$ cat config.mk
export PLATFORM = asap7
export DESIGN_NAME = mul_mac_sequencer
export DESIGN_NICKNAME = d
export VERILOG_FILES = /design/src/rtl/mul_mac_sequencer.sv
export SDC_FILE = /design/constraint.sdc
export NUM_CORES = 1
export LEC_CHECK = 0
export ABC_AREA = 1
export BUFFER_PORTS_ARGS = -buffer_cell BUFx2_ASAP7_75t_R
export CORE_MARGIN = 1
export CORE_UTILIZATION = 56
export CORNER = BC
export DETAILED_ROUTE_END_ITERATION = 8
export PLACE_DENSITY = 0.83
export SYNTH_ARGS = -nofsm -noshare
export SYNTH_HDL_FRONTEND = slang
export SYNTH_SLANG_ARGS = --single-unit
$ cat constraint.sdc
# times in ps, capacitances in fF
create_clock -name clk -period 322 [get_ports clk]
set_input_delay 64.4 -clock clk [delete_from_list [all_inputs] [get_ports clk]]
set_output_delay 64.4 -clock clk [all_outputs]
set_load 1 [all_outputs]
$ cat src/rtl/mul_mac_sequencer.sv
// Multiply-accumulate front end: queues CPU operand pairs, drives the sequential
// multiplier over its register bus and sums 64-bit products into an accumulator.
module mul_mac_sequencer #(
   parameter int DEPTH = 4
) (
   input  logic        clk,
   input  logic        rst,
   input  logic [7:0]  address,
   input  logic [31:0] write_data,
   output logic [31:0] read_data,
   input  logic        we,
   input  logic        re,
   output logic [7:0]  m_address,
   output logic [31:0] m_write_data,
   input  logic [31:0] m_read_data,
   output logic        m_we,
   output logic        m_re
);

   localparam int AW = (DEPTH > 1) ? $clog2(DEPTH) : 1;
   localparam logic [AW:0] FULL_CNT = (AW+1)'(DEPTH);

   typedef enum logic [2:0] {
      S_IDLE, S_LOAD_A, S_LOAD_B, S_WAIT, S_READ_H, S_READ_L
   } state_t;

   state_t        state_q, state_d;
   logic [63:0]   mem_q [DEPTH];
   logic [63:0]   mem_d [DEPTH];
   logic [AW-1:0] wr_ptr_q, wr_ptr_d, rd_ptr_q, rd_ptr_d;
   logic [AW:0]   cnt_q, cnt_d;
   logic [31:0]   opa_q, opa_d, a_q, a_d, b_q, b_d, hi_q, hi_d;
   logic [63:0]   acc_q, acc_d;
   logic [31:0]   count_q, count_d;
   logic          overflow_q, overflow_d;

   logic full, busy, pop, push_req, push;
   logic unused_re;

   // Reads have no side effects, so the read strobe carries no information here.
   assign unused_re = re;

   assign full     = (cnt_q == FULL_CNT);
   assign busy     = (state_q != S_IDLE) || (cnt_q != '0);
   assign pop      = (state_q == S_IDLE) && (cnt_q != '0);
   assign push_req = we && (address == 8'h08);
   assign push     = push_req && (!full || pop);

   always_comb begin
      state_d    = state_q;
      mem_d      = mem_q;
      wr_ptr_d   = wr_ptr_q;
      rd_ptr_d   = rd_ptr_q;
      cnt_d      = cnt_q + {{AW{1'b0}}, push} - {{AW{1'b0}}, pop};
      opa_d      = opa_q;
      a_d        = a_q;
      b_d        = b_q;
      hi_d       = hi_q;
      acc_d      = acc_q;
      count_d    = count_q;
      overflow_d = overflow_q;

      if (we && (address == 8'h04)) opa_d = write_data;
      if (push) begin
         mem_d[wr_ptr_q] = {opa_q, write_data};
         wr_ptr_d        = wr_ptr_q + 1'b1;
      end
      if (push_req && !push) overflow_d = 1'b1;
      if (pop) begin
         a_d      = mem_q[rd_ptr_q][63:32];
         b_d      = mem_q[rd_ptr_q][31:0];
         rd_ptr_d = rd_ptr_q + 1'b1;
      end

      case (state_q)
         S_IDLE:   if (pop) state_d = S_LOAD_A;
         S_LOAD_A: state_d = S_LOAD_B;
         S_LOAD_B: state_d = S_WAIT;
         S_WAIT:   if (!m_read_data[0]) state_d = S_READ_H;
         S_READ_H: begin
            hi_d    = m_read_data;
            state_d = S_READ_L;
         end
         S_READ_L: begin
            acc_d   = acc_q + {hi_q, m_read_data};
            count_d = count_q + 32'd1;
            state_d = S_IDLE;
         end
         default:  state_d = S_IDLE;
      endcase

      // A software clear overrides a MAC completing in the same cycle.
      if (we && (address == 8'h14)) begin
         if (write_data[0]) begin
            acc_d   = '0;
            count_d = '0;
         end
         if (write_data[1]) overflow_d = 1'b0;
      end
   end

   always_comb begin
      m_we         = 1'b0;
      m_re         = 1'b0;
      m_address    = 8'h00;
      m_write_data = 32'h0;
      case (state_q)
         S_LOAD_A: begin
            m_we         = 1'b1;
            m_address    = 8'h04;
            m_write_data = a_q;
         end
         S_LOAD_B: begin
            m_we         = 1'b1;
            m_address    = 8'h08;
            m_write_data = b_q;
         end
         S_WAIT: begin
            m_re      = 1'b1;
            m_address = 8'h00;
         end
         S_READ_H: begin
            m_re      = 1'b1;
            m_address = 8'h0C;
         end
         S_READ_L: begin
            m_re      = 1'b1;
            m_address = 8'h10;
         end
         default: ;
      endcase
   end

   always_comb begin
      read_data = 32'h0;
      case (address)
         8'h00: read_data = {24'h0, 4'(cnt_q), 1'b0, overflow_q, full, busy};
         8'h04: read_data = opa_q;
         8'h0C: read_data = acc_q[63:32];
         8'h10: read_data = acc_q[31:0];
         8'h18: read_data = count_q;
         default: read_data = 32'h0;
      endcase
   end

   always_ff @(posedge clk) begin
      mem_q <= mem_d;
      a_q   <= a_d;
      b_q   <= b_d;
      hi_q  <= hi_d;
      if (rst) begin
         state_q    <= S_IDLE;
         wr_ptr_q   <= '0;
         rd_ptr_q   <= '0;
         cnt_q      <= '0;
         opa_q      <= '0;
         acc_q      <= '0;
         count_q    <= '0;
         overflow_q <= 1'b0;
      end else begin
         state_q    <= state_d;
         wr_ptr_q   <= wr_ptr_d;
         rd_ptr_q   <= rd_ptr_d;
         cnt_q      <= cnt_d;
         opa_q      <= opa_d;
         acc_q      <= acc_d;
         count_q    <= count_d;
         overflow_q <= overflow_d;
      end
   end

endmodule

==> flow_summary.ini, run 1 <==
[critical_path]
timing.critical_path.from_type = flop
endpoint_kind = output pin
path_delay_family = buffers and inverters
max_stage_delay_ps = 49
r2r_slack_ps = 46
worstPathRequired_ps = 258
crit_slowest_cell = DFFHQNx2
crit_top_cell = INVx2
critical_path.cell_chain = INVx2, NAND2x2, NOR2x2, INVx2, BUFx10, OAI22x1, BUFx2
arrival_ps = 257
crit_buf_inv = 4
critical_path_class = flop to output pin
worst-path-max-fanout = 14

[die]
start_util = 0.568
num_rows = 100
die_x_um = 29.3
die_h_um = 29.3
top_level_ports = 150
dieArea_sq_um = 859
core_sq_um = 736

[logic_synthesis]
synth-seq-area-share = 0.343
syn_area_sq_um = 418
synth_cells = 3413
ys_ff_latch = 491
synth_flop_cell = DFFHQNx1
synth_cell_types = 44
ys_warn_count = 1
synth-async-reset-ratio = 0
avgSynthCellArea_sq_um = 0.122

[clocking]
cts_buffers = 25
htree_levels = 1
clock_path_buffers = 3
worstSkewPairLatency_ps = 78
root_buffer = BUFx8
cts_num_sinks = 491
clkTransAtPathRegs_ps = 20
cts_tree = done

[route]
wl_per_cell_um = 2.64
first_pass_iters = 4
routed_wl_um = 9930
postRouteAntennaNets = 0
vias = 30500
vias_per_cell = 8.10
drc = 0
drtIter0Drc = 688

[place]
dp.cells = 3695
placed_cell_area_sq_um = 427
port_buffers = 143
dp_slack_ps = 27.6
hpwlAfterDp_um = 7460
place_congestion = 0.630

[layout]
num_antenna_cells = 0
final_cells = 3760
final_common_cell = DFFHQNx1
final_area_sq_um = 441
layout_common_cells = DFFHQNx1 (486), AO21x1 (481), NOR2x1 (463)
syn_to_final_growth_pct = 5.52
nFillCells = 3777
fin_nets = 3568
drive_above_1_share = 0.193

[min_path]
hold_path.class = primary input to flop

[global_route]
grt_pass1_wl_um = 14700
grt-ovfl-total = 0
grt_max_degree = 143
grt.total_usage = 0.134
grt_pass1_vias = 26700

[timing]
final_hold_viol_count = 0
finalSetupViolations = 0
final_max_slew_viol_count = 0
fin_crit_sh = 0.999
relSlewSlack = 0.383
period_needed_ps = 322
worst_slack_ps = 0.294
rsz0062_at_grt = true
worstMarginPinSlew_ps = 197
timing.fmax_mhz = 3110
clock-skew-final_ps = 9.27

[power_and_ir_drop]
power_leakage_nw = 287
peakVddDrop_mv = 13.4
powerDensity_nw_per_um2 = 17900
total_power_w = 0.00791

[outcome]
status = completed

[job]
drv_cap = 0
[cell type report]
cell class	instances	area [sq um]	area share
tap	251	7.32	0.0166
multi-input combinational	2330	240	0.545
clock inverter	9	1.72	0.00390
inverter	409	18.0	0.0409
timing repair buffer	228	19.8	0.0449
tie	5	0.219	0.000496
clock buffer	37	10.1	0.0229
sequential	491	143	0.325
[state kept, by name, indices dropped and copies added, names as in the netlist]
register and cells:
wr_ptr_q 2, hi_q 32, a_q 32, overflow_q 1
b_q 32, opa_q 32, state_q 3, rd_ptr_q 2
mem_q 256, acc_q 64, cnt_q 3, count_q 32
[metrics by stage]
stage,utilization,TNS [ps],hold slack (ps)
floorplan,-,0,34.0
global placement,0.580,0,34.7
detailed placement,0.580,0,35.1
CTS,0.597,-1.96,0.114
global route,0.599,-15.1,0.538
finish,0.599,0,3.50
[layer usage]
metal | track usage | vias to the layer above | routed length (um) | share of wire
M7 | 0 | - | 0 | 0
M6 | 0 | 0 | 0 | 0
M5 | 0.0178 | 0 | 220 | 0.022
M4 | 0.0264 | 212 | 1280 | 0.13
M3 | 0.285 | 2165 | 5000 | 0.50
M2 | 0.318 | 16600 | 3430 | 0.35
M1 | - | 11500 | - | -
[kinds of logic (layout without fill, tap and decap cells)]
kind of cell	count (synthesis)	after routing	synth area share
adders and majority gates	20	20	0.00663
other	1	5	0.000105
xor gates and xnor gates	108	108	0.0415
and+or+nand+nor	987	988	0.215
buffers and inverters	592	683	0.0835
DFF	491	491	0.343
AOI/OAI and AO/OA	1214	1214	0.310
[final timing paths]
path | depth (start not counted) | from | to
max | 7 | state_q[0] | m_write_data[31]
min reg2reg | 1 | b_q[9] | b_q[9]
min | 2 | write_data[3] | mem_q[67]
max reg2reg | 9 | state_q[0] | mem_q[157]
[where the power goes]
group	leakage, nW	internal, W	switching [W]
Clock	11.0	0.000915	0.000871
Combinational	205	0.00133	0.00161
Sequential	70.3	0.00288	0.000298
[what timing repair did]
action	CTS	global route
setup buffers	4	7
hold buffers	6	0
pin swaps	5	3
gates resized for setup	17	8
setup endpoints to repair	38	30
cloned	0	2
hold endpoints to repair	10	0
[cells in the mapped netlist (3+ instances only)]
cell type	count	area, sq um
NOR3x1	6	0.962
AND3x2	3	0.306
AOI21x1	266	31.0
BUFx2	134	9.77
NAND2x2	4	0.583
INVx2	3	0.175
AO21x1	481	42.1
OR4x1	50	5.10
XOR2x2	70	11.2
XNOR2x2	37	5.93
BUFx4f	5	0.583
OAI21x1	180	21.0
AO221x1	62	9.04
OAI22x1	27	3.94
DFFHQNx1	491	143
BUFx12f	12	3.15
INVx1	406	17.8
OR2x2	5	0.437
BUFx3	21	1.84
AOI221x1	3	0.612
AO22x1	32	4.20
AND3x1	73	6.39
OA21x2	109	11.1
AND2x2	88	7.70
BUFx6f	11	1.60
AO32x1	6	0.700
NAND2x1	259	22.7
NOR2x1	466	40.8
MAJx2	18	2.36
OA211x2	41	4.78
AND4x1	7	0.714
NAND3x1	13	2.08
AOI211x1	6	1.05
(Power assumes the default switching activity.)
==> run 2, diff against run 1 <==
Settings changed: BUFFER_PORTS_ARGS -buffer_cell BUFx2_ASAP7_75t_R to unset, DONT_BUFFER_PORTS set to 1, PLACE_DENSITY 0.83 to 0.81.
==> run 2 against run 1 <==
  * First-iteration DRC count grew 4.8%
  * Sequential cell count did not move
  * Largest cell class unchanged
  * Clock skew rose by 0.69 ps
  * Via count down 0.91%
  * Worst hold slack got worse by 2.6 ps
  * Combinational power is 6% lower
  * Sequential share of layout area up 0.40 points
  * Non-clock buffer count shrank 71
==> flow_summary.ini, run 2 (synthesis gave the netlist of run 1 again) <==
[layout]
syn_to_final_growth_pct = 4.23
layout_common_cells = DFFHQNx1 (487), AO21x1 (481), NOR2x1 (464)
final_common_cell = DFFHQNx1
ff_latch_area_sq_um = 143
nFillCells = 3791
num_antenna_cells = 0
fin_nets = 3497
final_cells = 3690
largest_registers = mem_q: 256 flops, acc_q: 64 flops
multi_input_area_sq_um = 240
regMostFlops = mem_q
final_area_sq_um = 436
drive_above_1_share = 0.175
largest_register_ffs = 256

[global_route]
grt-ovfl-total = 0
grt_pass1_wl_um = 15000
grt_pass1_vias = 26400
grt.total_usage = 0.138
grt_max_degree = 143

[critical_path]
r2r_slack_ps = 29
crit_slowest_cell = DFFHQNx2
reg2reg_from = state_q[1]
worst-path-max-fanout = 28
endpoint_kind = output pin
timing.rr.end = mem_q[90]
arrival_ps = 253
worstPathRequired_ps = 258
critical_path_class = flop to output pin
max_stage_delay_ps = 50
timing.critical_path.from_type = flop
crit_path_end = m_address[3]
reg2reg_depth = 9
worstSetupStartpoint = state_q[0]
critical_path.cell_chain = BUFx3, AND3x1, INVx1, BUFx6f, NAND2x1

[place]
dp.cells = 3540
hpwlAfterDp_um = 7410
placed_cell_area_sq_um = 416
dp_slack_ps = 37.9
place_congestion = 0.654
port_buffers = 0

[route]
dr_wl_m4_um = 1370
first_pass_iters = 6
routed_wl_um = 10200
vias_per_cell = 8.18
wl_m3_um = 5160
vias = 30200
postRouteAntennaNets = 0
drtIter0Drc = 721
wl_m2_um = 3410
drc = 0
wl_per_cell_um = 2.76

[die]
die_h_um = 29.3
num_rows = 100
core_sq_um = 736
start_util = 0.568
dieArea_sq_um = 859
die_x_um = 29.3
top_level_ports = 150

[timing]
worst_slack_ps = 4.29
period_needed_ps = 318
relSlewSlack = 0.465
setup_tns_ps = 0
timing.fmax_mhz = 3150
final_max_slew_viol_count = 0
final_hold_viol_count = 0
clock-skew-final_ps = 9.95
fin_crit_sh = 0.987
whs_ps = 0.949
rsz0062_at_grt = true
worstMarginPinSlew_ps = 171
finalSetupViolations = 0

[clocking]
htree_levels = 1
worstSkewPairLatency_ps = 79
root_buffer = BUFx8
cts_tree = done
clock_path_buffers = 3
cts_num_sinks = 491
cts_buffers = 26
clkTransAtPathRegs_ps = 18

[min_path]
hold_path.class = primary input to flop
min_path_cells = 2

[job]
drv_cap = 0

[outcome]
status = completed

[power_and_ir_drop]
powerDensity_nw_per_um2 = 17800
peakVddDrop_mv = 13.5
power_leakage_nw = 282
-- run 2: cell types whose count changed in the layout (fill, tap and decap cells not counted), sizes merged --
cell,previous run,this run
AND2,91,90
BUF,265,194
CKINVDC,3,5
-- run 2: metal layers --
layer  part of all wire  track usage
M3                 0.51        0.297
M2                 0.33        0.313
M4                 0.13       0.0370
M5                0.024       0.0198
M7                    0            0
M6              0.00029            0
-- run 2: per-stage QoR --
step / util / total power (W)
6_report: 0.591 / 0.00775
3_3_place_gp: 0.564 / 0.00592
3_5_place_dp: 0.564 / 0.00594
5_1_grt: 0.591 / 0.00792
2_1_floorplan: - / 0.00564
4_1_cts: 0.591 / 0.00772
-- run 2: layout make-up --
type,instances,area share
Tie cell,5,0.000502
Multi-Input combinational cell,2329,0.552
Clock inverter,11,0.00516
Tap cell,251,0.0168
Timing Repair Buffer,157,0.0324
Sequential cell,491,0.329
Inverter,409,0.0413
Clock buffer,37,0.0233
-- run 2: worst max-delay path: cells and delay by family (launching register included) --
kind                   cells  cell delay [ps]
buffers and inverters      3               43
flip-flops                 1               50
AND/OR/NAND/NOR            2               43
-- run 2: timing repair --
action                                 4_1_cts  5_1_grt
setup endpoints to repair                   30       13
pin swaps                                    0        1
resized for setup                            4        2
setup buffers                                2        0
endpoints found under the hold margin      167        1
hold buffers                               100        1
gates cloned                                 0        0
-- run 2: where the power goes --
group	switching (W)	total [W]	internal, W
Combinational	0.00154	0.00276	0.00121
Clock	0.000885	0.00181	0.000922
Sequential	0.000306	0.00319	0.00288
-- run 2: how the worst min path moves through the flow --
stage / from / to / slack, ps
after floorplan: b_q[12] / b_q[12] / 34
after global placement: b_q[3] / b_q[3] / 35
after detailed placement: b_q[28] / b_q[28] / 35
after CTS: write_data[12] / mem_q[76] / 0.01
after global routing: write_data[9] / mem_q[201] / 0.03
final: write_data[0] / mem_q[192] / 0.9
==> run 3, diff against run 2 <==
Settings changed: MAX_ROUTING_LAYER set to M5.
==> run 3 against run 2 <==
  * Total power grew 0.87%
  * Highest routed layer is now M5
  * Maximum frequency grew 1.7%
  * Setup slack gained 5.3 ps
  * Critical endpoint is now mem_q[77]
==> flow_summary.ini, run 3 (synthesis gave the netlist of run 1 again) <==
[layout]
final_area_sq_um = 437
fin_util = 0.594
final_common_cell = DFFHQNx1
layout_common_cells = DFFHQNx1 (488), AO21x1 (481), NOR2x1 (463)
fin_nets = 3513
syn_to_final_growth_pct = 4.62
regMostFlops = mem_q
largest_registers = mem_q: 256 flops, acc_q: 64 flops
largest_register_ffs = 256
num_antenna_cells = 0
drive_above_1_share = 0.180
nFillCells = 3829

[global_route]
grt.total_usage = 0.180
grt_use_m2 = 0.320
grt_pass1_wl_um = 15100
grt_use_m4 = 0.0335
grt.busiest_layer = M2
grt-ovfl-total = 0
use_m3 = 0.296
grt_pass1_vias = 26600
grt_max_degree = 143

[route]
postRouteAntennaNets = 0
wl_per_cell_um = 2.76
vias_per_cell = 8.15
drc = 0
drtIter0Drc = 809
routed_wl_um = 10200
first_pass_iters = 6
vias = 30200

[power_and_ir_drop]
seqPwrFrac = 0.407
switching_share = 0.350
clkPwrFrac = 0.237
power_leakage_nw = 284
internal_power_w = 0.00508
p_sw_w = 0.00274
p_comb_frac = 0.356
total_power_w = 0.00782
peakVddDrop_mv = 15.9
powerDensity_nw_per_um2 = 17900

[timing]
clock-skew-final_ps = 9.48
final_hold_viol_count = 0
rsz0062_at_grt = false
fin_crit_sh = 0.970
finalSetupViolations = 0
worstMarginPinSlew_ps = 248
final_max_slew_viol_count = 0
timing.fmax_mhz = 3200
setup_tns_ps = 0
period_needed_ps = 312
relSlewSlack = 0.226

[critical_path]
reg2reg_depth = 9
reg2reg_from = state_q[1]
timing.rr.end = mem_q[77]
max_stage_delay_ps = 55
critical_path.cell_chain = AND2x6, NAND2x2, AND4x1, NOR2x2, AND3x4, BUFx6f, NOR2x1, AO21x1, BUFx2
critical_path_class = flop to flop
path_delay_family = simple AND/OR/NAND/NOR gates
endpoint_kind = flop
worstPathRequired_ps = 389
crit_buf_inv = 2
timing.critical_path.from_type = flop
worstSetupStartpoint = state_q[1]
arrival_ps = 379
r2r_slack_ps = 10
crit_slowest_cell = DFFHQNx2
worst-path-max-fanout = 45

[clocking]
clkTransAtPathRegs_ps = 18
cts_buffers = 26
worstSkewPairLatency_ps = 79
cts_num_sinks = 491
cts_tree = done
root_buffer = BUFx8
htree_levels = 1
clock_path_buffers = 3

[die]
die_x_um = 29.3
start_util = 0.568
top_level_ports = 150
core_sq_um = 736
dieArea_sq_um = 859
die_h_um = 29.3
num_rows = 100

[job]
drv_cap = 0

[min_path]
min_to = mem_q[207]
min-delay-start = write_data[15]
hold_path.class = primary input to flop
min_path_cells = 2

[place]
place_congestion = 0.748
port_buffers = 0
hpwlAfterDp_um = 7420
placed_cell_area_sq_um = 416

[outcome]
status = completed
==> run 3: per-layer routing <==
layer,routed length [um],share of wire
M2,3540,0.35
M3,5120,0.50
M4,1310,0.13
M5,250,0.024
M6,0,0
M7,0,0
==> run 3: what timing repair did <==
action                                  4_1_cts  5_1_grt
hold buffers                                109        3
resized for setup                            12        5
setup buffers                                 0        5
endpoints found under the hold margin       167       10
cloned                                        0        1
pin swaps                                     0        2
endpoints found under the setup margin       31       21
==> run 3: through the flow <==
step                setup WS (ps)  hold slack (ps)  instances
floorplan                    61.7             34.0       3417
global placement             36.3             34.7       3541
detailed placement           33.7             35.1       3541
CTS                         0.653           0.0453       3696
global route                0.207            0.212       3705
finish                       9.61             1.10       3705
==> run 3: worst max path at each step <==
stage | to | slack, ps | depth (start not counted)
2_1_floorplan | acc_q[32] | 62 | 13
3_3_place_gp | mem_q[147] | 36 | 8
3_5_place_dp | mem_q[147] | 34 | 8
4_1_cts | m_address[3] | 0.7 | 5
5_1_grt | read_data[0] | 0.2 | 5
6_report | mem_q[77] | 10 | 9
==> run 3: cell type report <==
type / count / area (sq um) / area share
multi-input cells: 2329 / 240 / 0.550
tie cells: 5 / 0.219 / 0.000500
repair buffers: 173 / 15.6 / 0.0356
well taps: 251 / 7.32 / 0.0167
clock inverters: 10 / 1.72 / 0.00394
inverters: 409 / 18.0 / 0.0413
clock buffers: 37 / 10.6 / 0.0243
flip-flops and latches: 491 / 143 / 0.328
==> run 3: power groups by stage <==
stage          combinational [W]  clock [W]  sequential (W)
2_1_floorplan            0.00242          0         0.00322
3_3_place_gp             0.00267          0         0.00326
3_5_place_dp             0.00269          0         0.00327
4_1_cts                  0.00274    0.00185         0.00319
5_1_grt                  0.00288    0.00191         0.00320
6_report                 0.00278    0.00185         0.00318
